### src/rtl/execute_stage_pkg.sv
// Shared definitions for the execute stage: opcode encodings, condition-code
// bit positions, the multiplier FSM state type and a CC helper.
package execute_stage_pkg;

  localparam int REG_WIDTH    = 16;
  localparam int PC_WIDTH     = 16;
  localparam int OPCODE_WIDTH = 8;

  // Opcode encodings shared with decode and memory
  localparam logic [OPCODE_WIDTH-1:0] OP_NOP  = 8'h00;
  localparam logic [OPCODE_WIDTH-1:0] OP_ADD  = 8'h01;
  localparam logic [OPCODE_WIDTH-1:0] OP_ADDI = 8'h02;
  localparam logic [OPCODE_WIDTH-1:0] OP_AND  = 8'h03;
  localparam logic [OPCODE_WIDTH-1:0] OP_ANDI = 8'h04;
  localparam logic [OPCODE_WIDTH-1:0] OP_MOV  = 8'h05;
  localparam logic [OPCODE_WIDTH-1:0] OP_MOVI = 8'h06;
  localparam logic [OPCODE_WIDTH-1:0] OP_LDW  = 8'h07;
  localparam logic [OPCODE_WIDTH-1:0] OP_STW  = 8'h08;
  localparam logic [OPCODE_WIDTH-1:0] OP_BR   = 8'h09;
  localparam logic [OPCODE_WIDTH-1:0] OP_JMP  = 8'h0A;
  localparam logic [OPCODE_WIDTH-1:0] OP_JSR  = 8'h0B;
  localparam logic [OPCODE_WIDTH-1:0] OP_MUL  = 8'h0C;

  // Condition-code bit positions inside the 3-bit NZP register
  localparam int CC_N = 2;
  localparam int CC_Z = 1;
  localparam int CC_P = 0;

  // Iterative multiplier states
  typedef enum logic [1:0] {
    MUL_IDLE = 2'd0,
    MUL_RUN  = 2'd1,
    MUL_DONE = 2'd2
  } mul_state_e;

  // NZP value for a result given its sign bit and zero flag
  function automatic logic [2:0] cc_from(input logic msb, input logic is_zero);
    logic [2:0] cc;
    cc = 3'b000;
    if (is_zero)  cc[CC_Z] = 1'b1;
    else if (msb) cc[CC_N] = 1'b1;
    else          cc[CC_P] = 1'b1;
    return cc;
  endfunction

endpackage

### src/rtl/execute_stage_mul.sv
// Iterative shift-add multiplier: one partial product per cycle for DATA_W
// cycles, then a single DONE cycle in which result is valid.
// Handshake: start is honoured only in IDLE with en high; busy is high in
// RUN and DONE; done is high only in DONE. en low freezes every register.
module iter_mul
  import execute_stage_pkg::*;
#(
  parameter int DATA_W = 16
) (
  input  logic              clk,
  input  logic              reset,
  input  logic              en,
  input  logic              start,
  input  logic [DATA_W-1:0] a,
  input  logic [DATA_W-1:0] b,
  output logic              busy,
  output logic              done,
  output logic [DATA_W-1:0] result,
  output logic [1:0]        state_dbg
);

  localparam int CNT_W = (DATA_W > 1) ? $clog2(DATA_W) : 1;

  mul_state_e        state;
  logic [DATA_W-1:0] acc;
  logic [DATA_W-1:0] mcand;
  logic [DATA_W-1:0] mplier;
  logic [CNT_W-1:0]  cnt;

  assign busy      = (state != MUL_IDLE);
  assign done      = (state == MUL_DONE);
  assign result    = acc;
  assign state_dbg = state;

  // FSM plus datapath; updates on the falling edge like the rest of the pipe
  always_ff @(negedge clk) begin
    if (reset) begin
      state  <= MUL_IDLE;
      acc    <= '0;
      mcand  <= '0;
      mplier <= '0;
      cnt    <= '0;
    end else if (en) begin
      case (state)
        MUL_IDLE: begin
          if (start) begin
            mcand  <= a;
            mplier <= b;
            acc    <= '0;
            cnt    <= CNT_W'(DATA_W - 1);
            state  <= MUL_RUN;
          end
        end
        MUL_RUN: begin
          if (mplier[0]) acc <= acc + mcand;
          mcand  <= mcand << 1;
          mplier <= mplier >> 1;
          cnt    <= cnt - 1'b1;
          if (cnt == '0) state <= MUL_DONE;
        end
        MUL_DONE: state <= MUL_IDLE;
        default:  state <= MUL_IDLE;
      endcase
    end
  end

endmodule

### src/rtl/execute_stage.sv
// Execute stage: ALU, NZP condition codes, branch resolution and the
// registered bundle handed to the memory stage. MUL runs in iter_mul and
// stalls upstream (O_ExStall) from acceptance until its result is emitted.
module execute_stage
  import execute_stage_pkg::*;
#(
  parameter int DATA_W = REG_WIDTH,
  parameter int PC_W   = PC_WIDTH,
  parameter int OPC_W  = OPCODE_WIDTH
) (
  input  logic              I_CLOCK,
  input  logic              I_RESET,
  input  logic              I_LOCK,
  input  logic [OPC_W-1:0]  I_Opcode,
  input  logic [DATA_W-1:0] I_Src1Value,
  input  logic [DATA_W-1:0] I_Src2Value,
  input  logic [DATA_W-1:0] I_Imm,
  input  logic [PC_W-1:0]   I_PC,
  input  logic [2:0]        I_CondMask,
  input  logic [3:0]        I_DestRegIdx,
  input  logic              I_FetchStall,
  input  logic              I_DepStall,
  output logic              O_LOCK,
  output logic [DATA_W-1:0] O_ALUOut,
  output logic [OPC_W-1:0]  O_Opcode,
  output logic [3:0]        O_DestRegIdx,
  output logic [DATA_W-1:0] O_DestValue,
  output logic [PC_W-1:0]   O_BranchPC,
  output logic              O_BranchTaken,
  output logic              O_FetchStall,
  output logic              O_DepStall,
  output logic              O_ExStall
);

  logic [2:0]        cc;
  logic              bubble;
  logic              mul_start;
  logic              mul_busy;
  logic              mul_done;
  logic [DATA_W-1:0] mul_result;
  logic [3:0]        mul_dest;

  logic [DATA_W-1:0] res;
  logic [DATA_W-1:0] nxt_alu;
  logic [OPC_W-1:0]  nxt_opc;
  logic [3:0]        nxt_dest;
  logic [DATA_W-1:0] nxt_dval;
  logic [PC_W-1:0]   nxt_bpc;
  logic              nxt_taken;
  logic              cc_wr;
  logic [2:0]        nxt_cc;

  assign bubble    = !I_LOCK || I_FetchStall || I_DepStall;
  assign mul_start = !mul_busy && !bubble && (I_Opcode == OP_MUL);
  assign O_ExStall = mul_busy;

  iter_mul #(.DATA_W(DATA_W)) u_mul (
    .clk       (I_CLOCK),
    .reset     (I_RESET),
    .en        (I_LOCK),
    .start     (mul_start),
    .a         (I_Src1Value),
    .b         (I_Src2Value),
    .busy      (mul_busy),
    .done      (mul_done),
    .result    (mul_result),
    .state_dbg ()
  );

  // Destination index travels with the multiply, independent of the inputs
  always_ff @(negedge I_CLOCK) begin
    if (I_RESET)        mul_dest <= '0;
    else if (mul_start) mul_dest <= I_DestRegIdx;
  end

  // Next output bundle: MUL result, a single-cycle op, or a bubble
  always_comb begin
    res       = '0;
    nxt_alu   = '0;
    nxt_opc   = OP_NOP;
    nxt_dest  = '0;
    nxt_dval  = '0;
    nxt_bpc   = '0;
    nxt_taken = 1'b0;
    cc_wr     = 1'b0;
    if (mul_done && I_LOCK) begin
      res      = mul_result;
      nxt_alu  = res;
      nxt_opc  = OP_MUL;
      nxt_dest = mul_dest;
      cc_wr    = 1'b1;
    end else if (!mul_busy && !bubble) begin
      nxt_dest = I_DestRegIdx;
      case (I_Opcode)
        OP_ADD:  begin res = I_Src1Value + I_Src2Value; nxt_alu = res; nxt_opc = I_Opcode; cc_wr = 1'b1; end
        OP_ADDI: begin res = I_Src1Value + I_Imm;       nxt_alu = res; nxt_opc = I_Opcode; cc_wr = 1'b1; end
        OP_AND:  begin res = I_Src1Value & I_Src2Value; nxt_alu = res; nxt_opc = I_Opcode; cc_wr = 1'b1; end
        OP_ANDI: begin res = I_Src1Value & I_Imm;       nxt_alu = res; nxt_opc = I_Opcode; cc_wr = 1'b1; end
        OP_MOV:  begin res = I_Src1Value;               nxt_alu = res; nxt_opc = I_Opcode; cc_wr = 1'b1; end
        OP_MOVI: begin res = I_Imm;                     nxt_alu = res; nxt_opc = I_Opcode; cc_wr = 1'b1; end
        OP_LDW: begin
          nxt_alu = I_Src1Value + I_Imm;
          nxt_opc = I_Opcode;
        end
        OP_STW: begin
          nxt_alu  = I_Src1Value + I_Imm;
          nxt_dval = I_Src2Value;
          nxt_opc  = I_Opcode;
        end
        OP_BR: begin
          nxt_opc   = I_Opcode;
          nxt_bpc   = I_PC + I_Imm[PC_W-1:0];
          nxt_taken = |(I_CondMask & cc);
        end
        OP_JMP: begin
          nxt_opc   = I_Opcode;
          nxt_bpc   = I_Src1Value[PC_W-1:0];
          nxt_taken = 1'b1;
        end
        OP_JSR: begin
          nxt_opc   = I_Opcode;
          nxt_bpc   = I_PC + I_Imm[PC_W-1:0];
          nxt_taken = 1'b1;
          nxt_alu   = DATA_W'(I_PC);
          nxt_dest  = 4'd7;
        end
        // OP_MUL produces its result later; unknown opcodes become bubbles
        default: nxt_dest = '0;
      endcase
    end
    nxt_cc = cc_from(res[DATA_W-1], res == '0);
  end

  // Output bundle and condition-code register
  always_ff @(negedge I_CLOCK) begin
    if (I_RESET) begin
      O_LOCK        <= 1'b0;
      O_ALUOut      <= '0;
      O_Opcode      <= OP_NOP;
      O_DestRegIdx  <= '0;
      O_DestValue   <= '0;
      O_BranchPC    <= '0;
      O_BranchTaken <= 1'b0;
      O_FetchStall  <= 1'b0;
      O_DepStall    <= 1'b0;
      cc            <= 3'b010;
    end else begin
      O_LOCK        <= I_LOCK;
      O_ALUOut      <= nxt_alu;
      O_Opcode      <= nxt_opc;
      O_DestRegIdx  <= nxt_dest;
      O_DestValue   <= nxt_dval;
      O_BranchPC    <= nxt_bpc;
      O_BranchTaken <= nxt_taken;
      O_FetchStall  <= I_FetchStall;
      O_DepStall    <= I_DepStall;
      if (cc_wr) cc <= nxt_cc;
    end
  end

endmodule

### config.mk
export PLATFORM = asap7
export DESIGN_NAME = execute_stage
export DESIGN_NICKNAME = d
export VERILOG_FILES = /design/src/rtl/execute_stage_pkg.sv /design/src/rtl/execute_stage_mul.sv /design/src/rtl/execute_stage.sv
export SDC_FILE = /design/constraint.sdc
export NUM_CORES = 1
export LEC_CHECK = 0
export ABC_CLOCK_PERIOD_IN_PS = 1194
export BUFFER_PORTS_ARGS = -buffer_cell BUFx2_ASAP7_75t_R
export CORE_MARGIN = 1.2
export CORE_UTILIZATION = 40
export CORNER = TC
export DETAILED_ROUTE_END_ITERATION = 16
export GPL_ROUTABILITY_DRIVEN = 0
export PLACE_DENSITY = 0.71
export SYNTH_ARGS = -nofsm -noshare
export SYNTH_HDL_FRONTEND = slang
export SYNTH_SLANG_ARGS = --single-unit
export TNS_END_PERCENT = 50
### constraint.sdc
# times in ps, capacitances in fF
create_clock -name I_CLOCK -period 1194 [get_ports I_CLOCK]
set_input_delay 179.1 -clock I_CLOCK [delete_from_list [all_inputs] [get_ports I_CLOCK]]
set_output_delay 179.1 -clock I_CLOCK [all_outputs]
set_load 1 [all_outputs]
### asap7_excerpts/config.mk
# Some lines of asap7/config.mk
# The design's config.mk overrides what is set with ?=.
export DONT_USE_CELLS          = *x1p*_ASAP7* *xp*_ASAP7*
export DONT_USE_CELLS          += SDF* ICG*
export MIN_ROUTING_LAYER       ?= M2
export MIN_CLK_ROUTING_LAYER   ?= M4
export MAX_ROUTING_LAYER       ?= M7
### asap7_excerpts/tech.lef
# Some lines of asap7/lef/asap7_tech_1x_201209.lef
LAYER M2
  TYPE ROUTING ;
  DIRECTION HORIZONTAL ;
  WIDTH 0.018 ;
  PITCH 0.045 0.036 ;
END M2
LAYER M3
  TYPE ROUTING ;
  DIRECTION VERTICAL ;
  PITCH 0.036 ;
  WIDTH 0.018 ;
END M3
LAYER M4
  TYPE ROUTING ;
  DIRECTION HORIZONTAL ;
  PITCH 0.048 ;
  WIDTH 0.024 ;
END M4
LAYER M5
  TYPE ROUTING ;
  DIRECTION VERTICAL ;
  PITCH 0.048 ;
  WIDTH 0.024 ;
END M5
LAYER M6
  TYPE ROUTING ;
  DIRECTION HORIZONTAL ;
  PITCH 0.064 ;
  WIDTH 0.032 ;
END M6
LAYER M7
  TYPE ROUTING ;
  DIRECTION VERTICAL ;
  PITCH 0.064 ;
  WIDTH 0.032 ;
  TYPE ROUTING ;
  DIRECTION VERTICAL ;
END M7
# Some lines of asap7/lef/asap7sc7p5t_28_R_1x_220121a.lef
SITE asap7sc7p5t
  CLASS CORE ;
  SIZE 0.054 BY 0.270 ;
END asap7sc7p5t
### asap7_excerpts/setRC.tcl
# Some lines of asap7/setRC.tcl
# Resistance in kohm and capacitance in fF, per um of wire. Final timing uses extracted values instead.
set_layer_rc -layer M2 -resistance 4.62311E-02 -capacitance 1.84542E-01
set_layer_rc -layer M3 -resistance 3.63251E-02 -capacitance 1.53955E-01
set_layer_rc -layer M4 -resistance 2.03083E-02 -capacitance 1.89434E-01
set_layer_rc -layer M5 -resistance 1.93005E-02 -capacitance 1.71593E-01
set_layer_rc -layer M6 -resistance 1.18619E-02 -capacitance 1.76146E-01
set_layer_rc -layer M7 -resistance 1.25311E-02 -capacitance 1.47030E-01
set_wire_rc -signal -resistance 3.23151E-02 -capacitance 1.73323E-01
set_wire_rc -clock -resistance 5.13971E-02 -capacitance 1.44549E-01
### asap7_excerpts/cells.lib
/* Parts of the Liberty data used for synthesis and timing (excerpt, values as in the source). It
   holds, for a selection of cell families, the type with the most total area after synthesis (run
   1). All files have the units and conditions of the first. Everything else is left out. */
/* asap7/lib/NLDM/asap7sc7p5t_INVBUF_RVT_TT_nldm_220122.lib.gz */
library (asap7sc7p5t_INVBUF_RVT_TT_nldm_211120) {
  delay_model : table_lookup;
  capacitive_load_unit (1,ff);
  leakage_power_unit : "1pW";
  time_unit : "1ps";
  voltage_unit : "1V";
  nom_temperature : 25;
  nom_voltage : 0.7;
  operating_conditions (PVT_0P7V_25C) {
    process : 1;
    temperature : 25;
    voltage : 0.7;
  }
  cell (INVx1_ASAP7_75t_R) {
    area : 0.04374;
    leakage_power () {
      value : 51.1588;
    }
    pin (Y) {
      direction : output;
      function : "!A";
    }
    pin (A) {
      direction : input;
      capacitance : 0.619928;
    }
  }
}
/* asap7/lib/NLDM/asap7sc7p5t_SEQ_RVT_TT_nldm_220123.lib */
library (asap7sc7p5t_SEQ_RVT_TT_nldm_220123) {
  cell (DFFLQNx1_ASAP7_75t_R) {
    area : 0.2916;
    leakage_power () {
      value : 229.737;
    }
    pin (QN) {
      direction : output;
      function : "IQN";
    }
    pin (CLK) {
      direction : input;
      capacitance : 0.480775;
    }
    pin (D) {
      direction : input;
      capacitance : 0.558335;
    }
    ff (IQN,IQNN) {
      clocked_on : "!CLK";
      next_state : "!D";
    }
  }
}
/* asap7/lib/NLDM/asap7sc7p5t_SIMPLE_RVT_TT_nldm_211120.lib.gz */
library (asap7sc7p5t_SIMPLE_RVT_TT_nldm_211120) {
  cell (AND2x2_ASAP7_75t_R) {
    area : 0.08748;
    leakage_power () {
      value : 149.786;
    }
    pin (Y) {
      direction : output;
      function : "(A * B)";
    }
    pin (A) {
      direction : input;
      capacitance : 0.483326;
    }
    pin (B) {
      direction : input;
      capacitance : 0.526322;
    }
  }
  cell (XOR2x2_ASAP7_75t_R) {
    area : 0.16038;
    leakage_power () {
      value : 239.295;
    }
    pin (Y) {
      direction : output;
      function : "(A * !B) + (!A * B)";
    }
    pin (A) {
      direction : input;
      capacitance : 0.920837;
    }
    pin (B) {
      direction : input;
      capacitance : 0.972031;
    }
  }
}
# After elaboration in Yosys (flattened, before gate mapping)
# Cells that the tools add are included.
[totals]
regBits = 125
out_inout_bits = 65
wordCells = 105
[classes]
n_addsub = 5
n_eq_ne = 17
muxes = 34
n_bitwise = 6
reduce_logical = 26
[ops]
columns = ["op", "n"]
rows = [
  ["$mux W16", 8],
  ["$pmux W16 S2", 4],
  ["$pmux W16 S7", 1],
  ["$pmux W16 S6", 1],
  ["$add A16 B16 Y16", 4],
  ["$eq A8 B4 Y1 const B", 5],
  ["$and A16 B16 Y16", 2],
  ["$eq A8 B3 Y1 const B", 4],
  ["$mux W4", 6],
  ["$eq A8 B2 Y1 const B", 2],
  ["$logic_not A16 Y1", 1],
  ["$pmux W4 S2", 2],
  ["$reduce_or A11 Y1", 1],
  ["$reduce_or A10 Y1", 1],
  ["$reduce_or A3 Y1", 3],
  ["$eq A8 B1 Y1 const B", 1],
  ["$mux W1", 8],
  ["$reduce_or A4 Y1", 2],
  ["$reduce_and A3 Y1", 2],
  ["$reduce_or A6 Y1", 1],
  ["$logic_not A4 Y1", 1],
  ["$mux W2", 2],
  ["$ne A2 B1 Y1 const B", 2],
  ["$pmux W2 S2", 1],
  ["other kinds (14)", 23],
]

# Logic depth before layout (Yosys ltp)
# Gate-level depths: netlist (run 1).
[depth]
word_depth = 9
ltp_mapped = 16
ltp_nobuf = 16

# Hierarchy
# A second synthesis (run 1) with hierarchy kept.
[unflattened]
cells_unflattened = 1112
hier_area_um2 = 140.260
[by_module_without_submodules]
columns = ["mod", "n_inst", "cells_each", "area_per_inst_um2", "seq_area_each_um2"]
rows = [
  ["execute_stage", 1, 711, 87.524, 20.704],
  ["iter_mul", 1, 401, 52.736, 15.746],
]

# Cells and area after synthesis (run 1), for the excerpt's cell types
[synth_cell_usage]
columns = ["cell_type", "n", "total_area_um2"]
rows = [
  ["DFFLQNx1", 125, 36.450],
  ["AND2x2", 90, 7.873],
  ["XOR2x2", 48, 7.698],
  ["INVx1", 141, 6.167],
  ["other types (46)", 758, 86.459],
  ["all cells", 1162, 144.648],
]

==> results of run 1 <==
## through the flow
step	utilization (%)	worst slack, ps	hold WS, ps	total power, mW
global placement	43.85	-23.22	62.61	0.1979
finish	45.38	56.56	61.63	0.3273
floorplan	-	-6.238	61.05	0.1846
global route	45.38	46.50	63.84	0.3358
detailed placement	43.85	-26.16	62.74	0.1983
CTS	45.38	59.30	62.29	0.3286
## state kept, by name (all words and copies together) (netlist names)
| register | count |
|---|---|
| O_DepStall | 1 |
| u_mul.result | 16 |
| O_DestValue | 16 |
| u_mul.mcand | 16 |
| u_mul.cnt | 4 |
| O_Opcode | 8 |
| O_BranchPC | 16 |
| O_ALUOut | 16 |
| O_DestRegIdx | 4 |
| cc | 3 |
| O_BranchTaken | 1 |
| mul_dest | 4 |
| O_LOCK | 1 |
| O_FetchStall | 1 |
| u_mul.mplier | 16 |
| u_mul.state_dbg | 2 |
## cell families (layout without fill, tap and decap cells)
group	count (synthesis)	count (layout)	synth area share [%]
buffers and inverters	232	349	9.344
adder cells (fa/ha/maj)	31	31	3.225
other	1	4	0.03024
flip-flops	125	125	25.20
XOR/XNOR	90	90	9.999
AO/OA/AOI/OAI	368	368	32.09
AND/OR/NAND/NOR	315	315	20.11
## synth_stat cells (all sizes together) (5+ instances only)
| cell type | number | area share [%] |
|---|---|---|
| OR5 | 5 | 0.40 |
| AND3 | 39 | 2.4 |
| AOI22 | 6 | 0.60 |
| NAND3 | 6 | 0.67 |
| BUF | 91 | 5.1 |
| XNOR2 | 42 | 4.7 |
| OAI22 | 8 | 0.81 |
| OA21 | 39 | 2.8 |
| OAI21 | 19 | 1.5 |
| AO32 | 43 | 3.5 |
| NAND2 | 58 | 3.5 |
| AO221 | 33 | 3.3 |
| AO22 | 10 | 0.91 |
| AND2 | 90 | 5.4 |
| XOR2 | 48 | 5.3 |
| AND4 | 15 | 1.1 |
| OR4 | 11 | 0.78 |
| AO21 | 73 | 4.4 |
| INV | 141 | 4.3 |
| AO31 | 11 | 1.8 |
| AOI21 | 21 | 1.7 |
| MAJ | 23 | 2.1 |
| AO222 | 10 | 1.2 |
| DFFLQN | 125 | 25 |
| OR2 | 31 | 1.9 |
| FA | 8 | 1.1 |
| AOI211 | 34 | 4.1 |
| OR3 | 26 | 1.6 |
| NOR2 | 28 | 1.7 |
| OA211 | 51 | 4.1 |
## final cells by class
class / instances / area (µm²)
inverter: 141 / 6.167
tie: 4 / 0.1750
sequential: 125 / 36.45
clock inverter: 12 / 1.706
multi-input combinational: 804 / 94.70
fill: 1787 / 192.9
clock buffer: 19 / 3.689
tap: 138 / 4.024
timing repair buffer: 177 / 13.33
## routing by layer
layer  up-vias  global-route usage, %
M7           -                      0
M3         961                  18.67
M6           0                      0
M1        4315                      -
M2        6333                  22.10
M5           0                  2.733
M4         146                  3.712
## worst paths after layout
path | from | to | slack [ps] | cells after the start
worst max register to register | u_mul.mcand[0]$_SDFFE_NP0P_ | u_mul.result[15]$_SDFFE_NP0P_ | 677 | 16
worst min-delay path | u_mul.mplier[12]$_SDFFE_NP0P_ | u_mul.mplier[12]$_SDFFE_NP0P_ | 62 | 1
worst max-delay path | I_PC[0] | O_BranchPC[12]$_SDFF_NP0_ | 57 | 16
worst min register to register | u_mul.mplier[12]$_SDFFE_NP0P_ | u_mul.mplier[12]$_SDFFE_NP0P_ | 62 | 1
## where the power goes
| group | leakage [nW] | switching, mW | total, mW | internal (mW) |
|---|---|---|---|---|
| Sequential | 27.4 | 0.000151 | 0.123 | 0.123 |
| Combinational | 112 | 0.0350 | 0.0715 | 0.0364 |
| Clock | 7.10 | 0.0623 | 0.132 | 0.0701 |
==> impl_table.tex, run 1 <==
\begin{tabular}{lr}
\hline
Metric & Value \\
\hline
\multicolumn{2}{l}{\textbf{Place}} \\
Post-Place Cells & 1389 \\
Post-place instance area & 154.8 µm² \\
Count of buffers from port buffering & 148 \\
DPL Wire Length & 2885 µm \\
\multicolumn{2}{l}{\textbf{Setup path}} \\
CP dominant cell by count & FAx1\_ASAP7\_75t\_R \\
Highest fanout seen on the critical path & 3 \\
Element type at the critical path end & register \\
Ordered cell list for the critical path & BUFx2, NAND2x2, FAx1, FAx1, INVx1, FAx1, INVx1, MAJx2, AO221x1, AO21x1, MAJx2, OA211x2, AO222x2, XNOR2x2, AO32x1, AND2x2 \\
Slowest cell on the critical path & AO222x2\_ASAP7\_75t\_R \\
Total buffers and inverters traversed by the critical path & 3 \\
Startpoint class of the critical path & input pin \\
Start-to-end type of the worst setup path & input pin to register \\
CP max stage delay & 43 ps \\
Category of cells accounting for the largest share of critical-path delay & compound AO/OA/AOI/OAI gates \\
Data required, critical path & 669 ps \\
Arrival @ worst endpoint & 613 ps \\
\multicolumn{2}{l}{\textbf{STA}} \\
Number of max-slew violations in the final report & 0 \\
Final Hold Vio Count & 0 \\
Final setup violation count & 0 \\
Slew HR & 43.36\% \\
RSZ-0062 raised after global routing & false \\
Sum of negative setup slack & 0 ps \\
Transition at the pin with the smallest max-transition slack & 181.3 ps \\
Setup skew after layout & 5.058 ps \\
\multicolumn{2}{l}{\textbf{Die}} \\
Count of boundary I/O pins & 149 \\
Floorplan die area & 458.6 µm² \\
Effective utilization at floorplan & 40.96\% \\
Std-Cell Rows & 69 \\
Die Height & 21.42 µm \\
Core area & 353.1 µm² \\
Die X-Extent & 21.42 µm \\
\multicolumn{2}{l}{\textbf{Logic synthesis}} \\
Total of warnings raised by yosys & 1 \\
Post-synthesis sequential area ratio & 25.20\% \\
Proportion of register bits with asynchronous set or reset after synthesis & 0\% \\
Number of instances in the synthesized netlist & 1162 \\
Netlist cell types & 50 \\
Prevailing post-synth register cell & DFFLQNx1\_ASAP7\_75t\_R \\
Number of synthesized register bits & 125 \\
Post-synthesis instance area & 144.6 µm² \\
Mean post-synth cell area & 0.1245 µm² \\
\multicolumn{2}{l}{\textbf{Global routing}} \\
Largest net degree at the start of global routing & 44 \\
Wire length of the first global-routing pass & 5570 µm \\
Vias in the first global route & 10.26k \\
Gr usage total & 9.667\% \\
Total congestion overflow after global routing & 0 \\
\multicolumn{2}{l}{\textbf{Detailed routing}} \\
Wire length on M2 & 1376 µm \\
Wirelength, routed & 3741 µm \\
Routed length per instance & 2.635 µm \\
Detailed-router iteration count before antenna repair & 6 \\
Via density per instance & 8.278 \\
Wire length on M3 & 1727 µm \\
Top Layer Used & M5 \\
Number of nets with antenna violations after routing & 0 \\
Vias after detailed routing & 11.76k \\
Initial DRC Count & 332 \\
Remaining DRCs & 0 \\
Routed length on M4 & 483 µm \\
\multicolumn{2}{l}{\textbf{Power and ir drop}} \\
Leakage power & 147.0 nW \\
Power density of the placed cells & 2042 nW/µm² \\
IR Drop Worst-Case VDD & 0.8110 mV \\
\multicolumn{2}{l}{\textbf{Clocking}} \\
TritonCTS clock tree & done \\
Post-CTS resize count & 0 \\
Clk sinks & 125 \\
Count of H-tree levels built during CTS & 4 \\
CTS root buf & BUFx4\_ASAP7\_75t\_R \\
Number of hold buffers added after cts & 0 \\
Clock latency on the worst-skew pair & 89 ps \\
Largest buffer count on any clock path & 2 \\
Clock-pin slew on the worst setup and hold paths & 15 ps \\
Setup Fix Bufs, Post-CTS & 0 \\
Number of buffers created by CTS & 17 \\
\multicolumn{2}{l}{\textbf{Job}} \\
Max-capacitance violation count & 0 \\
\multicolumn{2}{l}{\textbf{Layout}} \\
Post-Layout Cell Count & 1420 \\
Layout overhead on the synthesized area & 10.78\% \\
Number of nets in the layout & 1362 \\
Share of cells above drive strength 1 & 44.23\% \\
Leading cell type in the layout, fill and taps excluded & BUFx2\_ASAP7\_75t\_R \\
Number of antenna cells inserted & 0 \\
Most used cells in the layout excluding fill and tap cells & BUFx2\_ASAP7\_75t\_R (148), INVx1\_ASAP7\_75t\_R (141), DFFLQNx1\_ASAP7\_75t\_R (125), AND2x2\_ASAP7\_75t\_R (90), AO21x1\_ASAP7\_75t\_R (70) \\
Cell area after layout & 160.2 µm² \\
\multicolumn{2}{l}{\textbf{Outcome}} \\
Outcome & complete, no violations \\
\multicolumn{2}{l}{\textbf{Hold path}} \\
Class of the tightest hold or removal check & register to register \\
\hline
\end{tabular}
Note: power is estimated with default switching activity, not from simulation.
==> run 2: changes to the inputs <==
--- a/config.mk
+++ b/config.mk
@@ -6,7 +6,7 @@
 export NUM_CORES = 1
 export LEC_CHECK = 0
 export ABC_CLOCK_PERIOD_IN_PS = 1194
-export BUFFER_PORTS_ARGS = -buffer_cell BUFx2_ASAP7_75t_R
+export BUFFER_PORTS_ARGS = -buffer_cell BUFx3_ASAP7_75t_R
 export CORE_MARGIN = 1.2
 export CORE_UTILIZATION = 40
 export CORNER = TC
==> run 2 against run 1 <==
  * Via count decreased by 1.5%
  * Critical path depth unchanged
  * Routed wire length about the same
  * Setup slack improved by 2.2 ps
  * Die area unchanged
  * Clock skew increased by 1.2 ps
  * Sequential share of layout area decreased by 0.58 points
  * Final cell count decreased by 0.49%
  * Sequential power about the same
  * Hold slack improved by 0.11 ps
  * Flip-flop and latch count unchanged
  * Core utilization increased by 1.2 points
==> impl_table.tex, run 2 (same netlist as run 1, synthesis figures left out) <==
\begin{tabular}{lr}
\hline
Metric & Value \\
\hline
\multicolumn{2}{l}{\textbf{Layout}} \\
Filler instances & 1745 (was 1787) \\
Number of antenna cells inserted & 0 (unchanged) \\
Share of cells above drive strength 1 & 43.92\% (was 44.23\%) \\
Cell area after layout & 164.4 µm² (was 160.2 µm²) \\
Most used cells in the layout excluding fill and tap cells & BUFx3\_ASAP7\_75t\_R (169), INVx1\_ASAP7\_75t\_R (141), DFFLQNx1\_ASAP7\_75t\_R (125), AND2x2\_ASAP7\_75t\_R (90), AO21x1\_ASAP7\_75t\_R (70) (was BUFx2\_ASAP7\_75t\_R (148), INVx1\_ASAP7\_75t\_R (141), DFFLQNx1\_ASAP7\_75t\_R (125), AND2x2\_ASAP7\_75t\_R (90), AO21x1\_ASAP7\_75t\_R (70)) \\
Storage element area & 36.45 µm² (unchanged) \\
Area of the multi-input gates & 94.70 µm² (unchanged) \\
Leading cell type in the layout, fill and taps excluded & BUFx3\_ASAP7\_75t\_R (was BUFx2\_ASAP7\_75t\_R) \\
Number of nets in the layout & 1354 (was 1362) \\
Final core utilization & 46.56\% (was 45.38\%) \\
Layout overhead on the synthesized area & 13.66\% (was 10.78\%) \\
\multicolumn{2}{l}{\textbf{Clocking}} \\
TritonCTS clock tree & done (unchanged) \\
Post-CTS resize count & 0 (unchanged) \\
Largest buffer count on any clock path & 2 (unchanged) \\
Clock latency on the worst-skew pair & 89 ps (about the same) \\
CTS root buf & BUFx4\_ASAP7\_75t\_R (unchanged) \\
Count of H-tree levels built during CTS & 4 (unchanged) \\
Clock-pin slew on the worst setup and hold paths & 15 ps (about the same) \\
Number of hold buffers added after cts & 0 (unchanged) \\
Number of buffers created by CTS & 17 (unchanged) \\
Setup Fix Bufs, Post-CTS & 0 (unchanged) \\
Clk sinks & 125 (unchanged) \\
\multicolumn{2}{l}{\textbf{Global routing}} \\
Total congestion overflow after global routing & 0 (unchanged) \\
Vias in the first global route & 10.31k (was 10.26k) \\
Largest net degree at the start of global routing & 62 (was 44) \\
Gr usage total & 9.686\% (was 9.667\%) \\
Wire length of the first global-routing pass & 5612 µm (was 5570 µm) \\
\multicolumn{2}{l}{\textbf{STA}} \\
Setup skew after layout & 6.292 ps (was 5.058 ps) \\
Slew HR & 40.98\% (was 43.36\%) \\
Final Hold Vio Count & 0 (unchanged) \\
Transition at the pin with the smallest max-transition slack & 188.9 ps (was 181.3 ps) \\
Final setup violation count & 0 (unchanged) \\
Hold WS & 61.74 ps (was 61.63 ps) \\
RSZ-0062 raised after global routing & false (unchanged) \\
Number of max-slew violations in the final report & 0 (unchanged) \\
\multicolumn{2}{l}{\textbf{Place}} \\
Count of buffers from port buffering & 148 (unchanged) \\
DPL Wire Length & 2857 µm (was 2885 µm) \\
Post-place instance area & 156.3 µm² (was 154.8 µm²) \\
\multicolumn{2}{l}{\textbf{Die}} \\
Std-Cell Rows & 69 (unchanged) \\
Core area & 353.1 µm² (unchanged) \\
Die X-Extent & 21.42 µm (unchanged) \\
Count of boundary I/O pins & 149 (unchanged) \\
Die Height & 21.42 µm (unchanged) \\
Effective utilization at floorplan & 40.96\% (unchanged) \\
Floorplan die area & 458.6 µm² (unchanged) \\
\multicolumn{2}{l}{\textbf{Detailed routing}} \\
Vias after detailed routing & 11.57k (was 11.76k) \\
Number of nets with antenna violations after routing & 0 (unchanged) \\
Wirelength, routed & 3740 µm (was 3741 µm) \\
Via density per instance & 8.190 (was 8.278) \\
Detailed-router iteration count before antenna repair & 5 (was 6) \\
Initial DRC Count & 292 (was 332) \\
Remaining DRCs & 0 (unchanged) \\
Routed length per instance & 2.647 µm (was 2.635 µm) \\
\multicolumn{2}{l}{\textbf{Setup path}} \\
Startpoint class of the critical path & input pin (unchanged) \\
Data required, critical path & 668 ps (was 669 ps) \\
Start-to-end type of the worst setup path & input pin to register (unchanged) \\
Highest fanout seen on the critical path & 3 (unchanged) \\
Element type at the critical path end & register (unchanged) \\
Arrival @ worst endpoint & 609 ps (was 613 ps) \\
\multicolumn{2}{l}{\textbf{Power and ir drop}} \\
Power density of the placed cells & 2178 nW/µm² (was 2042 nW/µm²) \\
Total Power Consumption & 0.3581 mW (was 0.3273 mW) \\
IR Drop Worst-Case VDD & 1.042 mV (was 0.8110 mV) \\
Leakage power & 155.4 nW (was 147.0 nW) \\
\multicolumn{2}{l}{\textbf{Outcome}} \\
Outcome & complete, no violations (unchanged) \\
\multicolumn{2}{l}{\textbf{Job}} \\
Max-capacitance violation count & 0 (unchanged) \\
\multicolumn{2}{l}{\textbf{Hold path}} \\
Class of the tightest hold or removal check & register to register (unchanged) \\
\hline
\end{tabular}
-- run 2: changes by cell type in the layout (fill, tap and decap cells not counted), sizes merged --
cell | previous run | this run
INV | 151 | 143
CKINVDC | 2 | 9
BUF | 196 | 190
-- run 2: path summary, 6_finish.rpt --
path | slack (ps) | startpoint | cells after the start | end
max | 59 | I_PC[1] | 16 | O_BranchPC[12]$_SDFF_NP0_
min | 62 | u_mul.mplier[6]$_SDFFE_NP0P_ | 1 | u_mul.mplier[6]$_SDFFE_NP0P_
max reg2reg | 678 | u_mul.mcand[0]$_SDFFE_NP0P_ | 16 | u_mul.result[15]$_SDFFE_NP0P_
min reg2reg | 62 | u_mul.mplier[6]$_SDFFE_NP0P_ | 1 | u_mul.mplier[6]$_SDFFE_NP0P_
-- run 2: final cells by class --
class,instances,area share (%)
well taps,138,2.448
clock buffers,21,2.971
repair buffers,169,8.993
tie cells,4,0.1064
flip-flops and latches,125,22.17
inverters,141,3.751
clock inverters,11,1.960
multi-input cells,804,57.60
-- run 2: power breakdown --
group	total [mW]	switching (mW)	internal [mW]
Clock	0.162	0.0674	0.0949
Sequential	0.123	0.000148	0.123
Combinational	0.0726	0.0348	0.0377
-- run 2: layer usage --
metal / up-vias / track usage, % / wire (µm)
M3: 853 / 18.93 / 1774
M2: 6304 / 21.82 / 1376
M4: 117 / 3.830 / 444
M7: - / 0 / 0
M5: 0 / 2.697 / 145
M6: 0 / 0 / 0
M1: 4299 / - / -
-- run 2: worst max-delay path: stages --
cell and delay (ps):
BUFx3_ASAP7_75t_R 15, INVx1_ASAP7_75t_R 13, FAx1_ASAP7_75t_R 29, FAx1_ASAP7_75t_R 36
INVx1_ASAP7_75t_R 21, FAx1_ASAP7_75t_R 25, INVx1_ASAP7_75t_R 17, MAJx2_ASAP7_75t_R 31
AO221x1_ASAP7_75t_R 29, AO21x1_ASAP7_75t_R 27, MAJx2_ASAP7_75t_R 35, OA211x2_ASAP7_75t_R 34
AO222x2_ASAP7_75t_R 43, XNOR2x2_ASAP7_75t_R 26, AO32x1_ASAP7_75t_R 29, AND2x2_ASAP7_75t_R 20
-- run 2: metrics by stage --
stage	worst slack, ps	setup TNS (ps)	cells
floorplan	-6.238	-6.238	1165
global placement	-20.65	-39.30	1381
detailed placement	-20.54	-42.70	1381
CTS	64.46	0	1413
global route	56.91	0	1413
finish	58.79	0	1413
